File: src/rtl/wb_pkg.sv
// Shared binary-clock panel definitions: FSM encoding and 12 MHz timing defaults.
package wb_pkg;

    typedef enum logic [1:0] {
        ST_IDLE = 2'd0,
        ST_HELD = 2'd1,
        ST_LONG = 2'd2
    } btn_state_e;

    localparam int unsigned WB_CLK_HZ          = 12000000;
    localparam int unsigned WB_DEBOUNCE_CYCLES = 240000;
    localparam int unsigned WB_LONG_CYCLES     = 12000000;
    localparam int unsigned WB_REPEAT_CYCLES   = 3000000;

endpackage

File: src/rtl/debounce.sv
// Two-flop synchroniser plus stability counter for one active-low panel button.
module debounce
    import wb_pkg::*;
#(
    parameter int unsigned DEBOUNCE_CYCLES = WB_DEBOUNCE_CYCLES
) (
    input  logic clk,
    input  logic rst_n,
    input  logic din_n,
    output logic level
);

    localparam int unsigned CW = $clog2(DEBOUNCE_CYCLES);
    localparam logic [CW-1:0] CNT_LAST = CW'(DEBOUNCE_CYCLES - 1);

    logic [1:0]    sync_q, sync_d;
    logic          stable_q, stable_d;
    logic [CW-1:0] db_cnt_q, db_cnt_d;

    always_comb begin
        sync_d   = {sync_q[0], din_n};
        stable_d = stable_q;
        db_cnt_d = '0;
        if (sync_q[1] != stable_q) begin
            if (db_cnt_q == CNT_LAST) begin
                stable_d = sync_q[1];
            end else begin
                db_cnt_d = db_cnt_q + 1'b1;
            end
        end
    end

    // Everything resets to the released (high) level.
    always_ff @(posedge clk or negedge rst_n) begin
        if (!rst_n) begin
            sync_q   <= 2'b11;
            stable_q <= 1'b1;
            db_cnt_q <= '0;
        end else begin
            sync_q   <= sync_d;
            stable_q <= stable_d;
            db_cnt_q <= db_cnt_d;
        end
    end

    assign level = stable_q;

endmodule

File: src/rtl/button_ctrl.sv
// Front-panel button: debounced level plus short/long/auto-repeat event pulses.
module button_ctrl
    import wb_pkg::*;
#(
    parameter int unsigned DEBOUNCE_CYCLES = WB_DEBOUNCE_CYCLES,
    parameter int unsigned LONG_CYCLES     = WB_LONG_CYCLES,
    parameter int unsigned REPEAT_CYCLES   = WB_REPEAT_CYCLES
) (
    input  logic clk,
    input  logic rst_n,
    input  logic btn_n,
    output logic pressed,
    output logic short_press,
    output logic long_press,
    output logic repeat_tick
);

    localparam int unsigned HW = $clog2(LONG_CYCLES);
    localparam int unsigned RW = $clog2(REPEAT_CYCLES);
    localparam logic [HW-1:0] HOLD_LAST = HW'(LONG_CYCLES - 1);
    localparam logic [RW-1:0] REP_LAST  = RW'(REPEAT_CYCLES - 1);

    logic level;

    btn_state_e    state_q, state_d;
    logic [HW-1:0] hold_cnt_q, hold_cnt_d;
    logic [RW-1:0] rep_cnt_q, rep_cnt_d;
    logic          short_q, short_d;
    logic          long_q, long_d;
    logic          tick_q, tick_d;

    debounce #(
        .DEBOUNCE_CYCLES(DEBOUNCE_CYCLES)
    ) u_debounce (
        .clk   (clk),
        .rst_n (rst_n),
        .din_n (btn_n),
        .level (level)
    );

    assign pressed = ~level;

    // Release is tested first so it wins over the long threshold.
    always_comb begin
        state_d    = state_q;
        hold_cnt_d = hold_cnt_q;
        rep_cnt_d  = rep_cnt_q;
        short_d    = 1'b0;
        long_d     = 1'b0;
        tick_d     = 1'b0;
        unique case (state_q)
            ST_IDLE: begin
                if (pressed) begin
                    state_d    = ST_HELD;
                    hold_cnt_d = '0;
                end
            end
            ST_HELD: begin
                if (!pressed) begin
                    state_d = ST_IDLE;
                    short_d = 1'b1;
                end else if (hold_cnt_q == HOLD_LAST) begin
                    state_d   = ST_LONG;
                    long_d    = 1'b1;
                    rep_cnt_d = '0;
                end else begin
                    hold_cnt_d = hold_cnt_q + 1'b1;
                end
            end
            ST_LONG: begin
                if (!pressed) begin
                    state_d = ST_IDLE;
                end else if (rep_cnt_q == REP_LAST) begin
                    tick_d    = 1'b1;
                    rep_cnt_d = '0;
                end else begin
                    rep_cnt_d = rep_cnt_q + 1'b1;
                end
            end
            default: begin
                state_d = ST_IDLE;
            end
        endcase
    end

    always_ff @(posedge clk or negedge rst_n) begin
        if (!rst_n) begin
            state_q    <= ST_IDLE;
            hold_cnt_q <= '0;
            rep_cnt_q  <= '0;
            short_q    <= 1'b0;
            long_q     <= 1'b0;
            tick_q     <= 1'b0;
        end else begin
            state_q    <= state_d;
            hold_cnt_q <= hold_cnt_d;
            rep_cnt_q  <= rep_cnt_d;
            short_q    <= short_d;
            long_q     <= long_d;
            tick_q     <= tick_d;
        end
    end

    assign short_press = short_q;
    assign long_press  = long_q;
    assign repeat_tick = tick_q;

endmodule

File: config.mk
export PLATFORM = asap7
export DESIGN_NAME = button_ctrl
export DESIGN_NICKNAME = d
export VERILOG_FILES = /design/src/rtl/wb_pkg.sv /design/src/rtl/debounce.sv /design/src/rtl/button_ctrl.sv
export SDC_FILE = /design/constraint.sdc
export NUM_CORES = 1
export LEC_CHECK = 0
export ABC_AREA = 1
export BUFFER_PORTS_ARGS = -buffer_cell BUFx2_ASAP7_75t_R
export CORE_ASPECT_RATIO = 1.5
export CORE_UTILIZATION = 50
export CORNER = WC
export CTS_BUF_LIST = BUFx2_ASAP7_75t_R BUFx4_ASAP7_75t_R BUFx8_ASAP7_75t_R
export CTS_CLUSTER_DIAMETER = 10
export DETAILED_ROUTE_END_ITERATION = 6
export PLACE_DENSITY = 0.68
export SETUP_SLACK_MARGIN = 30.0
export SLEW_MARGIN = 10
export SYNTH_ARGS = -nofsm -noshare
export SYNTH_HDL_FRONTEND = slang
export SYNTH_SLANG_ARGS = --single-unit
File: constraint.sdc
# times in ps, capacitances in fF
create_clock -name clk -period 940 [get_ports clk]
set_input_delay 0 -clock clk [delete_from_list [all_inputs] [get_ports clk]]
set_output_delay 0 -clock clk [all_outputs]
set_load 5 [all_outputs]
# Word level (Yosys, flattened, before mapping)
# Cells that the tools add are included.
totals:
  input_bits: 3
  regBits: 72
  out_inout_bits: 4
op_classes:
  n_eq_ne: 13
  n_mux: 24
  add_sub_neg: 3
  bitwise: 1
  reduce_logical: 7
ops:
  columns: ["cell", "count"]
  rows:
  - ["$mux W22", 4]
  - ["$mux W24", 3]
  - ["$pmux W24 S2", 1]
  - ["$pmux W22 S2", 1]
  - ["$mux W18", 2]
  - ["$add A24 B1 Y24 const B", 1]
  - ["$eq A24 B24 Y1 const B", 1]
  - ["$add A22 B1 Y22 const B", 1]
  - ["$eq A22 B22 Y1 const B", 1]
  - ["$add A18 B1 Y18 const B", 1]
  - ["$eq A18 B18 Y1 const B", 1]
  - ["$ne A2 B2 Y1 const B", 5]
  - ["$mux W1", 8]
  - ["$mux W2", 4]
  - ["$reduce_and A4 Y1", 2]
  - ["$pmux W2 S3", 1]
  - ["$reduce_bool A2 Y1", 2]
  - ["$ne A3 B2 Y1 const B", 1]
  - ["$reduce_and A3 Y1", 1]
  - ["$eq A2 B1 Y1 const B", 1]
  - ["$eq A2 B2 Y1 const B", 1]
  - ["$logic_not A2 Y1", 1]
  - ["$ne A2 B1 Y1 const B", 1]
  - ["$reduce_and A2 Y1", 1]
  - ["2 further kinds", 2]

# Depth between registers and ports, before layout
# Gate-level depths: netlist of the first run.
logic_depth:
  word_depth: 4
  mapped_depth: 11
  depth_no_buf: 10

# Hierarchy
# A second synthesis of the first run with hierarchy kept.
hier_totals:
  hier_cells: 597
  hier_area_um2: 78.134
by_module_without_submodules:
  columns: ["mod", "area_per_inst_um2", "instances", "cells_each"]
  rows:
  - ["button_ctrl", 59.253, 1, 467]
  - ["debounce", 18.881, 1, 130]

# Least setup slack after synthesis of the first run
# No wires, ideal clock.
synth_path:
  path_kind: "register to register"
  from: "register hold_cnt_q[0]"
  to: "register hold_cnt_q[22]"
  setup_time_ps: 36.9
  synth_period_minus_slack_ps: 475.5
  path_stages_with_launch: 11
  t_arrival_ps: 438.6
  slack_ps: 464.5
  n_path_buf: 1
  cell_sequence: "DFFASRHQNx1 NOR2x2 NAND2x2 NOR2x2 INVx3 OAI21x1 OAI21x1 INVx4 BUFx12f NAND2x2 OAI21x1"
synth_between:
  elab_chain_cells: 4
  elab_cells_between_ends: 7
  classes_between: "1 x add/sub; 2 x eq/ne; 3 x mux; 1 x reduce/logical"
synth_lines:
  columns: ["item", "line_no", "text"]
  rows:
  - ["start, declared", "button_ctrl.sv:26", "logic [HW-1:0] hold_cnt_q, hold_cnt_d;"]
  - ["start signal, assigned", "button_ctrl.sv:96", "hold_cnt_q <= hold_cnt_d;"]
  - ["$add A24 B1 Y24", "button_ctrl.sv:67", "hold_cnt_d = hold_cnt_q + 1'b1;"]
  - ["$mux W24", "button_ctrl.sv:62", "end else if (hold_cnt_q == HOLD_LAST) begin"]
  - ["$mux W24", "button_ctrl.sv:59", "if (!pressed) begin"]
  - ["$pmux W24 S2", "button_ctrl.sv:51", "unique case (state_q)"]
# Several ways; a longest one is shown, not always the timed one. The select of a mux whose other input is x is not followed.
# A chain may end at the register's enable or synchronous reset.

# Final worst setup path of the first run
layout_path:
  from: "register state_q[1]"
  to: "register rep_cnt_q[13]"
layout_between:
  elab_chain_cells: 3
  elab_cells_between_ends: 8
  classes_between: "5 x eq/ne; 1 x mux; 2 x reduce/logical"
layout_lines:
  columns: ["item", "line_no", "text"]
  rows:
  - ["start, declared", "button_ctrl.sv:25", "btn_state_e state_q, state_d;"]
  - ["start signal, assigned", "button_ctrl.sv:95", "state_q <= state_d;"]
  - ["$eq A2 B2 Y1 or $eq A2 B1 Y1 (tied branches)", "button_ctrl.sv:51", null]
  - ["$ne A2 B2 Y1 (no source line) or $reduce_bool A2 Y1 (tied branches)", null, null]
  - ["$reduce_and A4 Y1 (no source line)", null, null]
  - ["end signal, assigned", "button_ctrl.sv:97", "rep_cnt_q <= rep_cnt_d;"]
  - ["end, declared", "button_ctrl.sv:27", "logic [RW-1:0] rep_cnt_q, rep_cnt_d;"]
# Several ways; a longest one is shown, not always the timed one.

==> results of run 1 <==
per-stage QoR:
| step | instances | instance area (um^2) |
|---|---|---|
| floorplan | 612 | 75.1 |
| global placement | 716 | 77.4 |
| detailed placement | 716 | 77.4 |
| CTS | 739 | 79.7 |
| global route | 739 | 79.7 |
| finish | 739 | 79.7 |
power breakdown:
part,internal (mW),leakage [nW],switching [mW]
Sequential,0.0402,135,0.000248
Clock,0.0188,26.1,0.0269
Combinational,0.000892,659,0.00381
Total,0.0599,820,0.0309
routing by layer:
layer  GRT usage  part of all wire  vias to the layer above
M6             0                 0                        0
M4        0.0154             0.039                       14
M7             0                 0                        -
M2         0.161              0.35                     2645
M3         0.194              0.60                      102
M5        0.0170             0.012                        0
M1             -                 -                     1824
cell type report:
type / instances / share of cell area
clock buffers: 10 / 0.0137
repair buffers: 15 / 0.0143
multi-input cells: 372 / 0.494
well taps: 108 / 0.0395
tie cells: 72 / 0.0395
inverters: 84 / 0.0477
clock inverters: 6 / 0.00896
flip-flops and latches: 72 / 0.342
flip-flops by register name, indices dropped and copies added (netlist names):
| signal | cells |
|---|---|
| hold_cnt_q | 24 |
| rep_cnt_q | 22 |
| u_debounce.sync_q | 2 |
| state_q | 2 |
| short_press | 1 |
| long_press | 1 |
| u_debounce.db_cnt_q | 18 |
| repeat_tick | 1 |
| u_debounce.level | 1 |
cell usage after synthesis:
cell type / number
OR3x1: 6
INVx3: 2
OA21x2: 13
BUFx3: 1
NOR2x2: 6
NAND2x1: 70
NAND2x2: 11
BUFx6f: 3
NOR3x1: 5
AND2x2: 20
XNOR2x2: 2
AND4x1: 6
AO21x1: 27
INVx2: 2
AND3x1: 28
AOI211x1: 3
INVx1: 79
XOR2x2: 15
OR4x1: 3
NAND3x1: 20
DFFASRHQNx1: 72
INVx4: 1
AND2x4: 1
TIEHIx1: 1
AO31x2: 1
AOI21x1: 17
OAI21x1: 47
BUFx2: 6
BUFx12f: 2
AO22x1: 1
NOR2x1: 68
AND5x1: 2
cell families after synthesis:
| logic type | share of synthesized area |
|---|---|
| AO/OA/AOI/OAI | 0.167 |
| flip-flops | 0.379 |
| AND/OR/NAND/NOR | 0.342 |
| XOR/XNOR | 0.0379 |
| other | 0.000608 |
| buffers and inverters | 0.0735 |
worst paths after layout:
check	startpoint	to	slack, ps	cells past startpoint
max in group asynchronous	rst_n	u_debounce.level	812	4
worst min-delay path	rst_n	hold_cnt_q[19]	5	4
worst max register to register	state_q[1]	rep_cnt_q[13]	262	7
min in group clk	btn_n	u_debounce.sync_q[0]	10	5
worst min register to register	u_debounce.sync_q[0]	u_debounce.sync_q[1]	69	1
worst max-delay path	state_q[1]	rep_cnt_q[13]	262	7
critical path: cells and delay by family, from the launching register on:
kind	cells	cell delay, ps
simple gates	3	279
buf+inv	2	128
compound gates	2	120
flops	1	113
placed cells by master, fill, tap and decap left out, types with 2 or more instances in the layout:
| cell | n |
|---|---|
| INVx3 | 4 |
| AOI21x1 | 17 |
| AOI211x1 | 3 |
| AND4x1 | 6 |
| XNOR2x2 | 2 |
| AND2x2 | 20 |
| BUFx4 | 9 |
| AND3x1 | 28 |
| AND5x1 | 2 |
| NOR2x2 | 6 |
| INVx1 | 79 |
| INVx2 | 3 |
| OR3x1 | 6 |
| NAND3x1 | 20 |
| OAI21x1 | 47 |
| OR4x1 | 3 |
| NAND2x1 | 70 |
| AO21x1 | 27 |
| NOR2x1 | 68 |
| NOR3x1 | 5 |
| OA21x2 | 13 |
| BUFx2 | 12 |
| TIEHIx1 | 72 |
| BUFx3 | 3 |
| NAND2x2 | 11 |
| INVx4 | 2 |
| DFFASRHQNx1 | 72 |
| XOR2x2 | 15 |
repair_timing:
item	in CTS	in global routing
hold endpoints to repair	25	0
hold buffers	7	0
setup buffers	0	0
==> flow_summary.json, run 1 <==
{
  "status": "finished, final reports clean",
  "grt_max_degree": 49,
  "grt_pass1_wl_mm": 2.10,
  "yosysTopAreaCell": "DFFASRHQNx1",
  "hpwl_um": 923,
  "pin_count": 7,
  "irDropWorstVdd_v": 0.000442,
  "yosysTopAreaCellShare": 0.379,
  "multiInputGateArea_um2": 39.4,
  "placementRows": 54,
  "drtAntennaViolNets": 0,
  "synth_area_um2": 72.0,
  "cap_violations": 0,
  "fin_crit_sh": 0.722,
  "cts_tree": "built",
  "place_ws_ps": 267,
  "drc": 0,
  "pwr_density_cell_nw_per_um2": 1150,
  "path_max_fanout": 29,
  "clk_latency_ps": 94,
  "rsz0062_at_grt": "no",
  "ys_seq_area_frac": 0.379,
  "dr_wl_m3_um": 731,
  "max_slew.worst_pin.slew_ps": 249,
  "syn_avg_cell_area_um2": 0.133,
  "start_util": 0.508,
  "htree_levels": 3,
  "vias": 4585,
  "ff_latch_area_um2": 27.3,
  "period_minus_slack_ps": 678,
  "clockBufferDepth": 2,
  "cts-buffers-inserted": 9,
  "fin_ws_ps": 262,
  "root_buffer": "BUFx4",
  "gp_congestion": 0.525,
  "num_antenna_cells": 0,
  "hold_viol": 0,
  "drt-initial-drc-count": 51,
  "maxSlewViolCount": 0,
  "wl_mm": 1.23,
  "max_stage_delay_ps": 150,
  "final_net_count": 629,
  "worst_path_most_repeated_cell": "OAI21x1",
  "utilization": 0.562,
  "synth-seq-cells": 72,
  "drt_pass1_iterations": 3,
  "critPathRequiredTime_ps": 1001,
  "core_um2": 142,
  "synth_warnings": 1,
  "crit_chain": "INVx1 -> NOR2x1 -> OAI21x1 -> NAND2x2 -> BUFx3 -> NAND2x1 -> OAI21x1",
  "grt_overflow": 0,
  "clk_pin_slew_worst_paths_ps": 39,
  "fillers": 806,
  "fin_hold_ws_ps": 5.25,
  "worst_setup_path_start_kind": "flip-flop",
  "fmax_mhz": 1470,
  "post_cts_resized": 0,
  "die_x_um": 11.8,
  "cp-end-kind": "flip-flop",
  "p_leak_nw": 820,
  "wl_per_cell_um": 1.66,
  "route.m4.wl_um": 48,
  "die_area_um2": 197,
  "finClkSkew_ps": 8.10,
  "wl_m2_um": 430,
  "synthDistinctLibCells": 32,
  "final.setup.tns_ps": 0,
  "hold_class": "in2async",
  "drive_gt1_frac": 0.166,
  "vias_per_cell": 6.20,
  "path_class": "reg2reg",
  "cts.sinks": 72,
  "setup_viol": 0,
  "synth_cells": 541,
  "grt_usage": 0.0809,
  "p_total_uw": 91.6,
  "arrival_ps": 739,
  "grt_pass1_vias": 4583,
  "dieHeight_um": 16.7,
  "syn2layout_area_growth_pct": 10.7,
  "max-slew-margin-rel": 0.223,
  "crit_slowest_cell": "NAND2x2",
  "synth.area.top_cells": "DFFASRHQNx1 38%, NAND2x1 8.5%, NOR2x1 8.3%",
  "port_buffers": 6
}
No activity file was read; power rests on OpenSTA's default activity.
==> run 2, diff against run 1 <==
==> constraint.sdc (replaced) <==
# times in ps, capacitances in fF
create_clock -name clk -period 700 [get_ports clk]
set_input_delay 0 -clock clk [delete_from_list [all_inputs] [get_ports clk]]
set_output_delay 0 -clock clk [all_outputs]
set_load 5 [all_outputs]
==> flow_summary.json, run 2 (synthesized netlist as in run 1, its figures left out) <==
{
  "p_leak_nw": 830,
  "utilization": 0.564,
  "grt_overflow": 0,
  "cts_tree": "built",
  "p_clk_frac": 0.490,
  "internal-power_uw": 79.7,
  "hold_start": "btn_n",
  "largest_reg_flops": 24,
  "max_slew.worst_pin.slew_ps": 207,
  "rsz0062_at_grt": "no",
  "cap_violations": 0,
  "mostFrequentLayoutCells": "79 x INVx1, 72 x DFFASRHQNx1, 72 x TIEHIx1",
  "cts.sinks": 72,
  "largest-register": "hold_cnt_q",
  "grt_pass1_wl_mm": 2.10,
  "start_util": 0.508,
  "fin_hold_ws_ps": 8.53,
  "syn2layout_area_growth_pct": 11.1,
  "cts-buffers-inserted": 9,
  "pin_count": 7,
  "dieHeight_um": 16.7,
  "fmax_mhz": 1750,
  "critPathRequiredTime_ps": 759,
  "max-slew-margin-rel": 0.353,
  "root_buffer": "BUFx4",
  "irDropWorstVdd_v": 0.000700,
  "drtAntennaViolNets": 0,
  "fin_ws_ps": 130,
  "port_buffers": 6,
  "grt_usage": 0.0825,
  "wl_m2_um": 419,
  "fin_crit_sh": 0.814,
  "top_regs": "hold_cnt_q x24, rep_cnt_q x22, u_debounce.db_cnt_q x18",
  "startpoint": "hold_cnt_q[0]",
  "switching_power_uw": 40.7,
  "power_frac_seq": 0.449,
  "arrival_ps": 629,
  "placed_cells": 720,
  "worst_setup_path_start_kind": "flip-flop",
  "placementRows": 54,
  "clk_pin_slew_worst_paths_ps": 36,
  "drt-initial-drc-count": 174,
  "grt_max_degree": 43,
  "drive_gt1_frac": 0.174,
  "drt_pass1_iterations": 4,
  "worst-r2r-cell-count": 9,
  "core_um2": 142,
  "gp_congestion": 0.545,
  "die_x_um": 11.8,
  "num_antenna_cells": 0,
  "wl_mm": 1.26,
  "place_ws_ps": 141,
  "vias": 4640,
  "dr_wl_m3_um": 760,
  "grt_pass1_vias": 4505,
  "die_area_um2": 197,
  "hold_viol": 0,
  "finClkSkew_ps": 6.82,
  "final.setup.tns_ps": 0,
  "hpwl_um": 936,
  "vias_per_cell": 6.23,
  "fin_area_um2": 80.0,
  "postCtsSetupBuffers": 0,
  "path_class": "reg2reg",
  "htree_levels": 3,
  "drc": 0,
  "p_total_uw": 121,
  "fin_cells": 745,
  "whs_path_depth": 5,
  "status": "finished, final reports clean",
  "hold_class": "in2reg",
  "layout_commonest_cell": "INVx1",
  "cp-end-kind": "flip-flop",
  "path_max_fanout": 16,
  "pwr_density_cell_nw_per_um2": 1520,
  "swShare": 0.335,
  "post_dp_cell_area_um2": 77.7,
  "route.m4.wl_um": 53,
  "maxSlewViolCount": 0,
  "rr_startpoint": "hold_cnt_q[0]",
  "cts-hold-fix-buffers": 10,
  "wl_per_cell_um": 1.69,
  "clk_latency_ps": 93,
  "clockBufferDepth": 2,
  "period_minus_slack_ps": 570,
  "setup_viol": 0,
  "p_comb_frac": 0.061,
  "final_net_count": 636
}
[run 2: changes by cell type in the layout (fill, tap and decap cells not counted)]
| cell | previous run | this run |
|---|---|---|
| BUFx3 | 3 | 1 |
| BUFx2 | 12 | 19 |
| BUFx6f | 0 | 1 |
| INVx4 | 2 | 4 |
| BUFx5 | 0 | 1 |
| INVx3 | 4 | 3 |
| CKINVDCx5p33 | 1 | 0 |
| INVx5 | 1 | 0 |
[run 2: cell type report]
| class | count | area [um^2] |
|---|---|---|
| fillers | 794 | 61.7 |
| multi-input cells | 372 | 39.4 |
| flip-flops and latches | 72 | 27.3 |
| inverters | 84 | 3.81 |
| well taps | 108 | 3.15 |
| tie cells | 72 | 3.15 |
| repair buffers | 22 | 1.74 |
| clock buffers | 10 | 1.09 |
| clock inverters | 5 | 0.394 |
[run 2: routing by layer]
layer | vias to the layer above | part of all wire | GRT usage
M7 | - | 0 | 0
M6 | 0 | 0 | 0
M5 | 0 | 0.019 | 0.0219
M4 | 19 | 0.042 | 0.0148
M3 | 140 | 0.60 | 0.197
M2 | 2644 | 0.33 | 0.161
M1 | 1837 | - | -
[run 2: worst paths after layout]
path | to | slack, ps
hold reg to reg | u_debounce.sync_q[1] | 69
min in group asynchronous | u_debounce.sync_q[0] | 12
hold / removal | u_debounce.sync_q[0] | 9
setup / recovery | hold_cnt_q[11] | 130
max in group asynchronous | u_debounce.db_cnt_q[2] | 581
setup reg to reg | hold_cnt_q[11] | 130
[run 2: worst max-delay path: stages (launching register included)]
cell and delay, ps:
DFFASRHQNx1 123, NOR2x2 40, NAND2x2 26, NOR2x2 48, INVx3 21, OAI21x1 74
OAI21x1 78, INVx4 68, NAND2x1 30, OAI21x1 16
[run 2: power groups by stage]
| stage | combinational, mW | sequential (mW) | clock (mW) |
|---|---|---|---|
| 5_1_grt | 0.00794 | 0.0544 | 0.0631 |
| 6_report | 0.00736 | 0.0545 | 0.0594 |
| 2_1_floorplan | 0.00408 | 0.0561 | 0 |
| 4_1_cts | 0.00731 | 0.0545 | 0.0600 |
| 3_5_place_dp | 0.00638 | 0.0562 | 0 |
| 3_3_place_gp | 0.00633 | 0.0561 | 0 |
